<file path="src/rtl/bin2bcd_serial_pkg.sv">
// Shared definitions for the binary-to-BCD front end of the seven-segment display.
// Holds the FSM state encoding, the blank nibble code and the default sizing.
package bin2bcd_serial_pkg;

  localparam int DEF_BIN_W  = 14;
  localparam int DEF_DIGITS = 4;

  // The display decoder renders this code as an unlit digit
  localparam logic [3:0] BLANK_NIBBLE = 4'hF;

  typedef enum logic [1:0] {
    ST_IDLE  = 2'd0,
    ST_SHIFT = 2'd1,
    ST_DONE  = 2'd2
  } state_t;

  // Largest operand that fits in the given number of decimal digits
  function automatic int unsigned max_bcd_value(input int digits);
    int unsigned p;
    p = 1;
    for (int i = 0; i < digits; i++) p = p * 10;
    return p - 1;
  endfunction

endpackage

</file>
<file path="src/rtl/bin2bcd_serial_bcd_add3.sv">
// bcd_add3: one double-dabble correction cell, adds 3 to a BCD nibble that is 5 or more.
// Latency: combinational. Backpressure: none.
// Instantiated once per scratch digit so the shift never leaves a nibble above 9.
module bcd_add3
  import bin2bcd_serial_pkg::*;
(
  input  logic [3:0] din,
  output logic [3:0] dout
);

  assign dout = (din >= 4'd5) ? din + 4'd3 : din;

endmodule

</file>
<file path="src/rtl/bin2bcd_serial.sv">
// bin2bcd_serial: serial double-dabble converter; define BIN2BCD_BLANK_EN to blank leading zero digits.
// Latency: start taken at edge N gives done/value in cycle N+BIN_W+1; one conversion per BIN_W+2 cycles.
// Backpressure: none; start is sampled only in IDLE, requests while busy or done are dropped.
module bin2bcd_serial
  import bin2bcd_serial_pkg::*;
#(
  parameter int BIN_W  = DEF_BIN_W,
  parameter int DIGITS = DEF_DIGITS
) (
  input  logic                clock,
  input  logic                reset,
  input  logic                start,
  input  logic [BIN_W-1:0]    bin,
  input  logic [DIGITS-1:0]   dp,
  output logic                busy,
  output logic                done,
  output logic                overflow,
  output logic [4*DIGITS-1:0] value,
  output logic [DIGITS-1:0]   dots
);

  // One headroom digit above the displayed ones so in-range carries are never lost
  localparam int          SCR_D   = DIGITS + 1;
  localparam int          SCR_W   = 4 * SCR_D;
  localparam int          CNT_W   = $clog2(BIN_W + 1);
  localparam int unsigned MAX_VAL = max_bcd_value(DIGITS);

  state_t              state, state_nxt;
  logic [SCR_W-1:0]    scratch, scratch_adj, scratch_nxt;
  logic [BIN_W-1:0]    shreg;
  logic [CNT_W-1:0]    cnt;
  logic [DIGITS-1:0]   dp_q;
  logic                ovf_pend, ovf_final;
  logic                accept, last_iter;
  logic [4*DIGITS-1:0] result_bcd, result_disp;

  always_ff @(posedge clock or negedge reset) begin
    if (!reset) state <= ST_IDLE;
    else        state <= state_nxt;
  end

  always_comb begin
    state_nxt = state;
    busy      = 1'b0;
    done      = 1'b0;
    accept    = 1'b0;
    last_iter = 1'b0;
    case (state)
      ST_IDLE: begin
        if (start) begin
          accept    = 1'b1;
          state_nxt = ST_SHIFT;
        end
      end
      ST_SHIFT: begin
        busy = 1'b1;
        if (cnt == CNT_W'(BIN_W - 1)) begin
          last_iter = 1'b1;
          state_nxt = ST_DONE;
        end
      end
      ST_DONE: begin
        busy      = 1'b1;
        done      = 1'b1;
        state_nxt = ST_IDLE;
      end
      default: state_nxt = ST_IDLE;
    endcase
  end

  for (genvar g = 0; g < SCR_D; g++) begin : g_add3
    bcd_add3 u_add3 (
      .din  (scratch[4*g +: 4]),
      .dout (scratch_adj[4*g +: 4])
    );
  end

  assign scratch_nxt = {scratch_adj[SCR_W-2:0], shreg[BIN_W-1]};
  assign result_bcd  = scratch_nxt[4*DIGITS-1:0];
  // A carry off the headroom digit can only come from an out-of-range operand
  assign ovf_final   = ovf_pend | scratch_adj[SCR_W-1];

  always_ff @(posedge clock or negedge reset) begin
    if (!reset) begin
      scratch  <= '0;
      shreg    <= '0;
      cnt      <= '0;
      dp_q     <= '0;
      ovf_pend <= 1'b0;
    end else if (accept) begin
      scratch  <= '0;
      shreg    <= bin;
      cnt      <= '0;
      dp_q     <= dp;
      ovf_pend <= (32'(bin) > MAX_VAL);
    end else if (state == ST_SHIFT) begin
      scratch  <= scratch_nxt;
      shreg    <= shreg << 1;
      cnt      <= cnt + CNT_W'(1);
      ovf_pend <= ovf_final;
    end
  end

`ifdef BIN2BCD_BLANK_EN
  logic blanking;

  // Walk down from the top digit; the first nonzero digit or set dot ends blanking
  always_comb begin
    blanking    = 1'b1;
    result_disp = result_bcd;
    for (int i = DIGITS - 1; i > 0; i--) begin
      if (dp_q[i] || (result_bcd[4*i +: 4] != 4'd0)) blanking = 1'b0;
      if (blanking) result_disp[4*i +: 4] = BLANK_NIBBLE;
    end
  end
`else
  assign result_disp = result_bcd;
`endif

  // Outputs load on the edge entering DONE so they are valid alongside the done pulse
  always_ff @(posedge clock or negedge reset) begin
    if (!reset) begin
      value    <= '0;
      dots     <= '0;
      overflow <= 1'b0;
    end else if (last_iter) begin
      overflow <= ovf_final;
      value    <= ovf_final ? {DIGITS{4'h9}} : result_disp;
      dots     <= ovf_final ? {DIGITS{1'b1}} : dp_q;
    end
  end

endmodule

</file>
<file path="config.mk">
export PLATFORM = asap7
export DESIGN_NAME = bin2bcd_serial
export DESIGN_NICKNAME = d
export VERILOG_FILES = /design/src/rtl/bin2bcd_serial_pkg.sv /design/src/rtl/bin2bcd_serial_bcd_add3.sv /design/src/rtl/bin2bcd_serial.sv
export SDC_FILE = /design/constraint.sdc
export NUM_CORES = 1
export LEC_CHECK = 0
export ABC_AREA = 1
export BUFFER_PORTS_ARGS = -buffer_cell BUFx2_ASAP7_75t_R
export CORE_ASPECT_RATIO = 1.25
export CORE_MARGIN = 2.5
export CORE_UTILIZATION = 59
export CORNER = WC
export CTS_CLUSTER_DIAMETER = 15
export CTS_CLUSTER_SIZE = 12
export DETAILED_ROUTE_END_ITERATION = 10
export HOLD_SLACK_MARGIN = 3.0
export PLACE_DENSITY = 0.87
export SLEW_MARGIN = 15
export SYNTH_ARGS = -nofsm -noshare
export SYNTH_HDL_FRONTEND = slang
export SYNTH_SLANG_ARGS = --single-unit
</file>
<file path="constraint.sdc">
# times in ps, capacitances in fF
create_clock -name clock -period 415 [get_ports clock]
set_input_delay 62.25 -clock clock [delete_from_list [all_inputs] [get_ports clock]]
set_output_delay 62.25 -clock clock [all_outputs]
set_load 10 [all_outputs]
</file>
Word level (Yosys, flattened, before mapping)
Index checks and enable logic that the tools add are counted.
Word-level totals
  register bits after elaboration: 66
  bits of input ports: 21
  output and inout bits: 23
  word-level logic and storage cells: 55
Operators by class
  add/subtract/negate cells: 6
  magnitude comparators: 6
  eq/ne operators: 5
  multiplexer cells: 24
  bitwise logic cells: 1
  reduce and logical (&&, ||, !) cells: 4
Operator list (number)
  $mux W20: 2
  $mux W4: 8
  $mux W14: 2
  $add A4 B2 Y4 const B: 5
  $ge A4 B3 Y1 const B: 5
  $mux W16: 1
  $gt A14 B14 Y1 const B: 1
  $mux W1: 8
  $add A4 B1 Y4 const B: 1
  $eq A4 B4 Y1 const B: 1
  $mux W2: 2
  $ne A2 B2 Y1 const B: 2
  $pmux W2 S2: 1
  $eq A2 B1 Y1 const B: 1
  $eq A2 B2 Y1 const B: 1
  $logic_not A2 Y1: 1
  $reduce_and A2 Y1: 1
  $reduce_bool A2 Y1: 1
  $reduce_or A2 Y1: 1
  $or A1 B1 Y1: 1

Depth between registers and ports, before layout
Gate-level depths: netlist of the first run.
  word-level depth: 5
  gate-level depth with buffers: 7
  depth with buffers taken out: 6

Cells and area by module
A second synthesis of the first run with hierarchy kept.
Unflattened totals
  cells, all modules: 407
  area total of the unflattened synthesis: 58.247 um^2
Modules (own cells, without submodules)
  bin2bcd_serial: times used 1, cells an instance 332, area each 50.155 um^2, sequential area each 25.019 um^2
  bcd_add3: times used 5, cells an instance 15, area each 1.618 um^2, sequential area each 0.000 um^2

Worst setup path before layout of the first run
Ideal clock, no wire load.
  path type: register to output
  from: register state[1]
  to: output port busy
  data arrival time: 319.7 ps
  data required time: 352.8 ps
  slack: 33.0 ps
  stages on the path, launching flop included: 6
  path buffers: 2
  cells stage by stage: DFFASRHQNx1 > BUFx3 > NAND2x2 > INVx1 > BUFx2 > OR2x2
Between the ends
  longest elaborated chain between the ends: 3
  elaborated cells between the ends (all ways): 4
  those cells by class: eq/ne: 2; mux: 1; reduce/logical: 1
RTL lines
  start: declaration: line bin2bcd_serial.sv:28  | state_t state, state_nxt;
  start signal: assignment: line bin2bcd_serial.sv:39  | else state <= state_nxt;
  $eq A2 B1 Y1 or $eq A2 B2 Y1 (tied branches): line bin2bcd_serial.sv:48  | case (state)
  $reduce_or A2 Y1 (no line) (*)
  $mux W1 (*): line bin2bcd_serial.sv:48
  end: declaration: line bin2bcd_serial.sv:15  | output logic busy,
Mark *: on every way between the ends. The rest lies on a longest branch, timed or not.

Worst setup path in the final report of the first run
Ends and elaborated chain as after synthesis.

==> parameters.txt, run 1 <==
Parameter                              Value

Logic synthesis
  Async set-or-reset flop fraction in the synthesized netlist    1.00
  Sequential element share of the synthesized area    0.484
  Synth Flop Type    DFFASRHQNx1_ASAP7_75t_R
  Synthesized cell area    51.6 sq um
  Top area cells in the synthesized netlist    DFFASRHQNx1_ASAP7_75t_R (48%), OAI21x1_ASAP7_75t_R (11%), INVx1_ASAP7_75t_R (5.8%)
  YS warnings    1
  Post-synth top area share    0.484
  Post-synthesis instance total    351
  Largest area contributor in the synthesized netlist    DFFASRHQNx1_ASAP7_75t_R
  FF+latch count, synth    66
  Synth unique cells    30
  Avg Synthesized Cell Area    0.147 sq um

Power
  Design internal power    0.462 mW
  IR Drop Worst-Case VDD    4.34 mV
  Combinational power share    0.547
  Areal power density over the cells    13500 nW/um^2
  Sequential fraction of design power    0.330
  Clock power frac    0.123
  Leakage power    554 nW
  Proportion of total power due to net switching    0.458
  Switching power    0.391 mW

Critical path
  Crit-path max cell delay    106 ps
  Crit. End Element    output pin
  Arrival @ worst endpoint    347 ps
  Critical Path, Cell by Cell    BUFx3 -> NAND2x2 -> INVx2 -> OR2x2 -> BUFx6f
  Maximum fanout count along the critical path    2
  Critical path launch point type    flip-flop
  Cell with the biggest individual delay on the critical path    DFFASRHQNx1_ASAP7_75t_R
  Crit path required time    353 ps
  Class of the most critical setup path    flip-flop to output pin

Floorplan
  Area inside the core boundary    85.3 sq um
  Vertical die dimension    15.5 um
  Die X    13.4 um
  Die outline area    207 sq um
  Floorplan row count    38
  IO Pins    44
  Effective utilization at floorplan    0.605

Placement
  Total cell area at the placement stage    59.6 sq um
  Total half-perimeter wirelength after legalization and detailed placement    730 um
  Final weighted congestion in routability-driven placement    0.586
  Number of input and output port buffers inserted    43
  Placed cell count    532

Clocking
  Clock Sink Count    66
  Worst skew pair latency    96 ps
  Number of buffers created by CTS    9
  Buffer depth of the longest clock path    2
  Worst-path clk slew    50 ps
  H-tree levels    3
  CTS tree    built
  Clk root buf    BUFx2_ASAP7_75t_R

Status
  Status    finished, final reports clean

Global route
  Gr usage total    0.0589
  Total grt overflow    0
  GRT M3 Usage    0.121
  Via count of the first global-routing pass    3301
  Routing usage on M2    0.118
  Global-route wire length before repair    1.61 mm
  GR M4 Demand/Resource    0.0316
  Grt peak-use layer    M3
  Pin count of the biggest net entering global routing    37

Drt
  Ratio of routed vias to standard cells    6.25
  DRC violations left    0
  Detailed-routed wire length on M3    513 um
  Pre-antenna DRT Iters    4
  DRT iter0 DRCs    103
  Post-route antenna net violation count    0
  Sum of routed wire segments on M2    330 um
  Total detailed-routing wirelength    981 um
  Wire per inst    1.72 um
  Via count    3565
  Total M4 wirelength after detailed routing    110 um

Cells and area
  Cell area after layout    63.1 sq um
  Commonest cells after routing, fill and taps aside    BUFx2_ASAP7_75t_R (84), INVx1_ASAP7_75t_R (68), DFFASRHQNx1_ASAP7_75t_R (66), TIEHIx1_ASAP7_75t_R (66), OAI21x1_ASAP7_75t_R (49)
  Number of antenna repair diodes    0
  Number of filler cells placed in the layout    419
  Flip-flop and latch area    25.0 sq um
  Most common cell after layout, fill and taps aside    BUFx2_ASAP7_75t_R
  Area added between synthesis and finish    22.2%
  Multi-input logic area    21.9 sq um
  Layout Nets    510
  Post-route insts no fill    570
  Fraction of final layout cells with drive strength greater than 1    0.245

Timing
  Final clock period utilization by the worst path    0.985
  Slew at the pin closest to its max-slew limit    167 ps
  Final min period    409 ps
  Clock Skews    9.61 ps
  Worst rel slew slack    0.478
  Max-slew violation total from the final report    0
  Setup-violating endpoint count in the final report    0
  Hold Vio Cnt, Final    0
  Peak Freq    2450 MHz
  Unrepaired setup endpoints after global routing    yes

Run
  # Max-Cap Violations    0

Worst hold path
  Hold Crit Class    primary input to flip-flop
-- power by group through the flow --
stage,clock network (mW),logic (mW),registers [mW]
floorplan,0,0.405,0.278
global placement,0,0.452,0.284
detailed placement,0,0.459,0.285
CTS,0.105,0.466,0.281
global route,0.110,0.489,0.286
finish,0.105,0.467,0.281
-- critical path, delay by kind of cell (launching register included) --
family	cells	cell delay (ps)
and+or+nand+nor	2	54
buffers and inverters	3	89
DFF	1	106
-- flip-flops by register name, indices dropped and copies added, names as in the netlist --
signal,count
ovf_pend,1
cnt,4
value,16
dp_q,4
overflow,1
dots,4
state,2
shreg,14
scratch,20
-- Yosys cell counts (all sizes together) (3+ instances only) --
cell type / n
AND2: 5
DFFASRHQN: 66
INV: 70
NAND2: 18
NOR2: 33
OAI21: 49
AO22: 9
AND3: 6
XOR2: 8
AO21: 11
OA21: 3
AO221: 12
BUF: 20
OAI22: 10
AOI21: 22
-- worst paths after layout --
path	depth (start not counted)	end	slack [ps]	start
max	5	busy	6	state[1]$_DFFE_PN0P_
min reg2reg	1	shreg[13]$_DFFE_PN0P_	84	shreg[13]$_DFFE_PN0P_
min	3	shreg[0]$_DFFE_PN0P_	14	bin[0]
min in group asynchronous	3	scratch[13]$_DFFE_PN0P_	28	reset
max in group asynchronous	4	cnt[0]$_DFFE_PN0P_	245	reset
max reg2reg	7	dots[2]$_DFFE_PN0P_	18	state[0]$_DFFE_PN0P_
-- cell type report --
class,count,share of cell area
sequential,66,0.397
multi-input combinational,194,0.346
timing repair buffer,82,0.0996
inverter,70,0.0490
tie,66,0.0458
tap,76,0.0351
clock buffer,16,0.0275
-- stage by stage --
step / setup TNS, ps / worst slack (ps) / hold WS (ps) / total power, mW / util
2_1_floorplan: 0 / 33.0 / 34.0 / 0.683 / -
3_3_place_gp: 0 / 34.4 / 83.6 / 0.736 / 0.698
3_5_place_dp: 0 / 29.0 / 86.3 / 0.745 / 0.698
4_1_cts: -1.00 / -0.926 / 3.82 / 0.852 / 0.737
5_1_grt: -12.3 / -12.3 / 2.96 / 0.886 / 0.739
6_report: 0 / 6.25 / 14.0 / 0.853 / 0.739
-- timing repair --
action,4_1_cts,5_1_grt
resized for setup,2,6
endpoints found under the hold margin,52,5
pin swaps,1,0
cloned,0,0
hold buffers,18,1
setup buffers,3,0
setup endpoints to repair,1,3
-- routing by layer --
metal | share of wire | up-vias
M7 | 0 | -
M6 | 0 | 0
M3 | 0.52 | 180
M1 | - | 1351
M4 | 0.11 | 26
M5 | 0.027 | 0
M2 | 0.34 | 2008
-- kinds of logic (layout without fill, tap and decap cells) --
logic type | after synthesis | after routing | share of synthesized area
buffers and inverters | 90 | 168 | 0.0915
XOR/XNOR | 9 | 9 | 0.0280
AND/OR/NAND/NOR | 66 | 66 | 0.117
other | 1 | 66 | 0.000847
flip-flops | 66 | 66 | 0.484
AO/OA/AOI/OAI | 119 | 119 | 0.278
(Power assumes the default switching activity.)
==> inputs of run 2 (changes only) <==
Settings changed: CELL_PAD_IN_SITES_DETAIL_PLACEMENT set to 1, CELL_PAD_IN_SITES_GLOBAL_PLACEMENT set to 2, CORE_UTILIZATION 59 to 40, PLACE_DENSITY 0.87 to 0.86.
==> run 2 against run 1 <==
  * Clock power increased by 9.5%
  * Cell count increased by 2.6%
  * Maximum frequency increased by 2.1%
  * Sequential share of layout area decreased by 0.42 points
==> parameters.txt, run 2 (synthesis results as in run 1) <==
Parameter                              Value

Cells and area
  Largest reg by FF count    scratch (unchanged)
  Number of antenna repair diodes    0 (unchanged)
  Largest register FFs    20 (unchanged)
  Flip-flop and latch area    25.0 sq um (unchanged)
  Utilization of the core after routing    0.508 (was 0.739)
  Commonest cells after routing, fill and taps aside    BUFx2_ASAP7_75t_R (70), INVx1_ASAP7_75t_R (69), DFFASRHQNx1_ASAP7_75t_R (66), TIEHIx1_ASAP7_75t_R (66), OAI21x1_ASAP7_75t_R (49) (was BUFx2_ASAP7_75t_R (84), INVx1_ASAP7_75t_R (68), DFFASRHQNx1_ASAP7_75t_R (66), TIEHIx1_ASAP7_75t_R (66), OAI21x1_ASAP7_75t_R (49))
  Multi-input logic area    21.9 sq um (unchanged)
  Most common cell after layout, fill and taps aside    BUFx2_ASAP7_75t_R (unchanged)
  Area added between synthesis and finish    23.5% (was 22.2%)
  Largest registers    scratch x20, value x16, shreg x14 (unchanged)
  Post-route insts no fill    585 (was 570)
  Number of filler cells placed in the layout    859 (was 419)
  Fraction of final layout cells with drive strength greater than 1    0.241 (was 0.245)
  Layout Nets    509 (was 510)

Power
  IR Drop Worst-Case VDD    4.48 mV (was 4.34 mV)
  Total power after layout    0.864 mW (was 0.853 mW)
  Leakage power    563 nW (was 554 nW)
  Areal power density over the cells    13600 nW/um^2 (was 13500 nW/um^2)

Critical path
  Maximum fanout count along the critical path    12 (was 2)
  Crit. End Element    flip-flop (was output pin)
  Crit path required time    476 ps (was 353 ps)
  Arrival @ worst endpoint    461 ps (was 347 ps)
  Class of the most critical setup path    flip-flop to flip-flop (was flip-flop to output pin)
  Critical path launch point type    flip-flop (unchanged)

Run
  # Max-Cap Violations    0 (unchanged)

Timing
  Worst rel slew slack    0.518 (was 0.478)
  Hold Vio Cnt, Final    0 (unchanged)
  Unrepaired setup endpoints after global routing    no (was yes)
  Final min period    400 ps (was 409 ps)
  Slew at the pin closest to its max-slew limit    154 ps (was 167 ps)
  Final clock period utilization by the worst path    0.965 (was 0.985)
  Peak Freq    2500 MHz (was 2450 MHz)
  Setup TNS Final    0 ps (unchanged)
  Clock Skews    5.69 ps (was 9.61 ps)
  Setup-violating endpoint count in the final report    0 (unchanged)
  Max-slew violation total from the final report    0 (unchanged)

Clocking
  Buffer depth of the longest clock path    2 (unchanged)
  CTS tree    built (unchanged)
  Number of buffers created by CTS    9 (unchanged)
  Worst-path clk slew    31 ps (was 50 ps)
  Worst skew pair latency    90 ps (was 96 ps)
  H-tree levels    3 (unchanged)
  Clk root buf    BUFx4_ASAP7_75t_R (was BUFx2_ASAP7_75t_R)
  Clock Sink Count    66 (unchanged)

Placement
  Number of input and output port buffers inserted    43 (unchanged)
  Total half-perimeter wirelength after legalization and detailed placement    796 um (was 730 um)
  Placed cell count    549 (was 532)
  Final weighted congestion in routability-driven placement    0.518 (was 0.586)

Drt
  Ratio of routed vias to standard cells    5.88 (was 6.25)
  Detailed-routed wire length on M3    542 um (was 513 um)
  Total M4 wirelength after detailed routing    95 um (was 110 um)
  Via count    3440 (was 3565)
  Sum of routed wire segments on M2    392 um (was 330 um)
  DRC violations left    0 (unchanged)
  Wire per inst    1.80 um (was 1.72 um)
  Pre-antenna DRT Iters    3 (was 4)
  DRT iter0 DRCs    77 (was 103)
  Total detailed-routing wirelength    1.05 mm (was 981 um)
  Post-route antenna net violation count    0 (unchanged)

Floorplan
  Die X    15.2 um (was 13.4 um)
  Effective utilization at floorplan    0.412 (was 0.605)
  IO Pins    44 (unchanged)
  Vertical die dimension    17.7 um (was 15.5 um)
  Area inside the core boundary    125 sq um (was 85.3 sq um)
  Floorplan row count    46 (was 38)
  Die outline area    268 sq um (was 207 sq um)

Global route
  Global-route wire length before repair    1.71 mm (was 1.61 mm)
  Total grt overflow    0 (unchanged)
  Via count of the first global-routing pass    3387 (was 3301)
  Pin count of the biggest net entering global routing    34 (was 37)
  Gr usage total    0.0488 (was 0.0589)

Worst hold path
  Hold Crit Class    primary input to flip-flop (unchanged)

Status
  Status    finished, final reports clean (unchanged)
-- run 2: cell count changes in the layout (fill, tap and decap cells not counted), sizes merged --
| cell | change |
|---|---|
| BUF | -1 |
-- run 2: critical path, stage by stage, from the launching register on --
cell and delay [ps]:
DFFASRHQNx1_ASAP7_75t_R 103, INVx2_ASAP7_75t_R 34, NAND2x2_ASAP7_75t_R 19, BUFx2_ASAP7_75t_R 40, BUFx2_ASAP7_75t_R 66, AO21x1_ASAP7_75t_R 48
NAND2x1_ASAP7_75t_R 20, AND2x2_ASAP7_75t_R 38
-- run 2: power breakdown --
group          total [mW]  switching (mW)  internal (mW)
Clock               0.115          0.0492         0.0657
Combinational       0.467           0.287          0.179
Sequential          0.283          0.0535          0.229
-- run 2: what timing repair did --
item,4_1_cts,5_1_grt
setup buffers,4,0
endpoints found under the hold margin,38,8
pin swaps,1,0
hold buffers,8,8
setup endpoints to repair,1,12
gates resized for setup,2,3
-- run 2: path summary, 6_finish.rpt --
check	startpoint	end	slack (ps)	cells after the start
min	bin[8]	shreg[8]$_DFFE_PN0P_	10	2
max in group asynchronous	reset	dots[0]$_DFFE_PN0P_	269	3
max	state[0]$_DFFE_PN0P_	cnt[2]$_DFFE_PN0P_	15	7
min reg2reg	shreg[13]$_DFFE_PN0P_	shreg[13]$_DFFE_PN0P_	85	1
max reg2reg	state[0]$_DFFE_PN0P_	cnt[2]$_DFFE_PN0P_	15	7
min in group asynchronous	reset	value[6]$_DFFE_PN0P_	14	2
-- run 2: area by class of cell --
type | instances | share of cell area
Clock buffer | 16 | 0.0302
Inverter | 70 | 0.0483
Multi-Input combinational cell | 194 | 0.343
Sequential cell | 66 | 0.392
Tap cell | 92 | 0.0421
Tie cell | 66 | 0.0453
Timing Repair Buffer | 81 | 0.0990
-- run 2: metal layers --
metal | global-route usage | part of all wire | up-vias
M7 | 0 | 0 | -
M6 | 0 | 0 | 0
M5 | 0.0141 | 0.019 | 0
M4 | 0.0257 | 0.090 | 23
M3 | 0.0984 | 0.52 | 128
M2 | 0.0997 | 0.37 | 1940
M1 | - | - | 1349
-- run 2: through the flow --
step	cell area [sq um]	hold WS, ps	setup slack, ps
floorplan	54.5	34.0	33.0
global placement	60.3	84.0	56.1
detailed placement	60.3	85.0	44.8
CTS	63.1	4.05	9.89
global route	63.8	3.55	1.79
finish	63.8	9.94	14.7
==> inputs of run 3 (changes only) <==
Settings changed: RECOVER_POWER set to 25.
==> run 3 against run 2 <==
  * Via count down 0.17%
  * Cell count did not move
  * Clock skew hardly changed
  * Routed wire length about the same
  * Hold slack barely moved
  * Critical path type unchanged
  * Critical path depth unchanged
  * Total power hardly changed
==> parameters.txt, run 3 (synthesis results as in run 1) <==
Parameter                              Value

Status
  Status    finished, final reports clean (unchanged)

Timing
  Final clock period utilization by the worst path    0.961 (was 0.965)
  Worst rel slew slack    0.300 (was 0.518)
  Final min period    399 ps (was 400 ps)
  Setup TNS Final    0 ps (unchanged)
  Max-slew violation total from the final report    0 (unchanged)
  Clock Skews    5.69 ps (about the same)
  Hold Vio Cnt, Final    0 (unchanged)
  Peak Freq    2510 MHz (was 2500 MHz)
  Unrepaired setup endpoints after global routing    no (unchanged)
  Setup-violating endpoint count in the final report    0 (unchanged)
  Slew at the pin closest to its max-slew limit    224 ps (was 154 ps)
  Smallest hold slack    9.91 ps (was 9.94 ps)

Placement
  Total cell area at the placement stage    60.3 sq um (unchanged)
  Final weighted congestion in routability-driven placement    0.518 (unchanged)
  Placed cell count    549 (unchanged)
  Total half-perimeter wirelength after legalization and detailed placement    796 um (unchanged)
  Number of input and output port buffers inserted    43 (unchanged)

Cells and area
  Commonest cells after routing, fill and taps aside    BUFx2_ASAP7_75t_R (72), INVx1_ASAP7_75t_R (69), DFFASRHQNx1_ASAP7_75t_R (66), TIEHIx1_ASAP7_75t_R (66), OAI21x1_ASAP7_75t_R (49) (was BUFx2_ASAP7_75t_R (70), INVx1_ASAP7_75t_R (69), DFFASRHQNx1_ASAP7_75t_R (66), TIEHIx1_ASAP7_75t_R (66), OAI21x1_ASAP7_75t_R (49))
  Number of antenna repair diodes    0 (unchanged)
  Most common cell after layout, fill and taps aside    BUFx2_ASAP7_75t_R (unchanged)
  Largest register FFs    20 (unchanged)
  Post-route insts no fill    585 (unchanged)
  Area added between synthesis and finish    23.4% (was 23.5%)
  Cell area after layout    63.7 sq um (was 63.8 sq um)
  Largest reg by FF count    scratch (unchanged)
  Fraction of final layout cells with drive strength greater than 1    0.241 (unchanged)
  Largest registers    scratch x20, value x16, shreg x14 (unchanged)
  Layout Nets    509 (unchanged)

Power
  Clock power frac    0.133 (about the same)
  Total power after layout    0.864 mW (about the same)
  Proportion of total power due to net switching    0.450 (was 0.451)
  IR Drop Worst-Case VDD    4.48 mV (about the same)
  Design internal power    0.474 mW (about the same)
  Switching power    0.389 mW (about the same)
  Sequential fraction of design power    0.327 (about the same)
  Leakage power    562 nW (was 563 nW)
  Areal power density over the cells    13600 nW/um^2 (about the same)
  Combinational power share    0.540 (about the same)

Drt
  Ratio of routed vias to standard cells    5.87 (was 5.88)
  DRT iter0 DRCs    77 (unchanged)
  Wire per inst    1.79 um (was 1.80 um)
  Pre-antenna DRT Iters    3 (unchanged)
  DRC violations left    0 (unchanged)
  Via count    3434 (was 3440)
  Post-route antenna net violation count    0 (unchanged)
  Total detailed-routing wirelength    1.05 mm (about the same)

Worst hold path
  Hold Crit Class    primary input to flip-flop (unchanged)
  Hold path depth    2 (unchanged)
  Min-Delay Startpoint    bin[8] (unchanged)
  Worst Hold End    shreg[8]$_DFFE_PN0P_ (unchanged)

Floorplan
  Die X    15.2 um (unchanged)
  IO Pins    44 (unchanged)
  Die outline area    268 sq um (unchanged)
  Area inside the core boundary    125 sq um (unchanged)
  Effective utilization at floorplan    0.412 (unchanged)
  Vertical die dimension    17.7 um (unchanged)
  Floorplan row count    46 (unchanged)

Critical path
  Setup slack, reg-to-reg    16 ps (was 15 ps)
  Worst r2r path cells    7 (unchanged)
  Crit-path max cell delay    103 ps (about the same)
  Critical path launch point type    flip-flop (unchanged)
  Worst reg2reg path startpoint    state[0]$_DFFE_PN0P_ (unchanged)
  Worst flop-to-flop path endpoint    cnt[2]$_DFFE_PN0P_ (unchanged)
  Cell with the biggest individual delay on the critical path    DFFASRHQNx1_ASAP7_75t_R (unchanged)
  Class of the most critical setup path    flip-flop to flip-flop (unchanged)
  Maximum fanout count along the critical path    12 (unchanged)
  Critical Path, Cell by Cell    INVx2 -> NAND2x2 -> BUFx2 -> BUFx2 -> AO21x1 -> NAND2x1 -> AND2x2 (unchanged)
  Crit path top cell by count    BUFx2_ASAP7_75t_R (unchanged)
  Crit. End Element    flip-flop (unchanged)
  Arrival @ worst endpoint    460 ps (was 461 ps)
  Crit path required time    476 ps (about the same)

Global route
  Via count of the first global-routing pass    3387 (unchanged)
  Pin count of the biggest net entering global routing    34 (unchanged)
  Total grt overflow    0 (unchanged)
  Gr usage total    0.0488 (unchanged)
  Global-route wire length before repair    1.71 mm (unchanged)

Clocking
  Worst-path clk slew    31 ps (about the same)
  CTS tree    built (unchanged)
  Clock Sink Count    66 (unchanged)
  Worst skew pair latency    90 ps (about the same)
  Buffer depth of the longest clock path    2 (unchanged)
  Clk root buf    BUFx4_ASAP7_75t_R (unchanged)
  Number of buffers created by CTS    9 (unchanged)
  H-tree levels    3 (unchanged)

Run
  # Max-Cap Violations    0 (unchanged)
run 3: worst max-delay path, delay by kind of cell, from the launching register on:
family                 cells  cell delay, ps
AOI/OAI and AO/OA          1              48
buffers and inverters      3             139
DFF                        1             103
and+or+nand+nor            3              77
run 3: how the worst max path moves through the flow:
stage | startpoint | end | slack [ps] | cells after the start
2_1_floorplan | state[1]$_DFFE_PN0P_ | busy | 33 | 5
6_report | state[0]$_DFFE_PN0P_ | cnt[2]$_DFFE_PN0P_ | 16 | 7
3_5_place_dp | state[0]$_DFFE_PN0P_ | shreg[2]$_DFFE_PN0P_ | 45 | 5
5_1_grt | state[0]$_DFFE_PN0P_ | cnt[2]$_DFFE_PN0P_ | 2 | 7
4_1_cts | state[1]$_DFFE_PN0P_ | busy | 10 | 5
3_3_place_gp | state[0]$_DFFE_PN0P_ | shreg[10]$_DFFE_PN0P_ | 56 | 5
run 3: layout make-up:
| class | instances | area (sq um) |
|---|---|---|
| clock buffer | 16 | 1.92 |
| fill | 859 | 61.7 |
| inverter | 70 | 3.08 |
| multi-input combinational | 194 | 21.9 |
| sequential | 66 | 25.0 |
| tap | 92 | 2.68 |
| tie | 66 | 2.89 |
| timing repair buffer | 81 | 6.28 |
run 3: per-layer routing:
| metal | share of wire | routed length (um) | global-route usage | vias up |
|---|---|---|---|---|
| M7 | 0 | 0 | 0 | - |
| M6 | 0 | 0 | 0 | 0 |
| M5 | 0.019 | 20 | 0.0141 | 0 |
| M4 | 0.091 | 96 | 0.0257 | 23 |
| M3 | 0.52 | 543 | 0.0984 | 132 |
| M2 | 0.37 | 389 | 0.0997 | 1930 |
| M1 | - | - | - | 1349 |
run 3: stage by stage:
| step | util | worst slack (ps) |
|---|---|---|
| floorplan | - | 33.0 |
| global placement | 0.480 | 56.1 |
| detailed placement | 0.480 | 44.8 |
| CTS | 0.503 | 9.89 |
| global route | 0.508 | 1.79 |
| finish | 0.508 | 16.0 |
run 3: what timing repair did:
| action | 4_1_cts | 5_1_grt |
|---|---|---|
| setup buffers | 4 | 0 |
| hold endpoints to repair | 38 | 8 |
| pin swaps | 1 | 0 |
| setup endpoints to repair | 1 | 12 |
| hold buffers | 8 | 8 |
| resized for setup | 2 | 3 |
run 3: power groups by stage:
stage          Clock [mW]  Combinational (mW)  Sequential, mW
6_report            0.115               0.466           0.283
3_5_place_dp            0               0.463           0.287
4_1_cts             0.117               0.470           0.284
3_3_place_gp            0               0.457           0.286
5_1_grt             0.122               0.494           0.288
2_1_floorplan           0               0.405           0.278
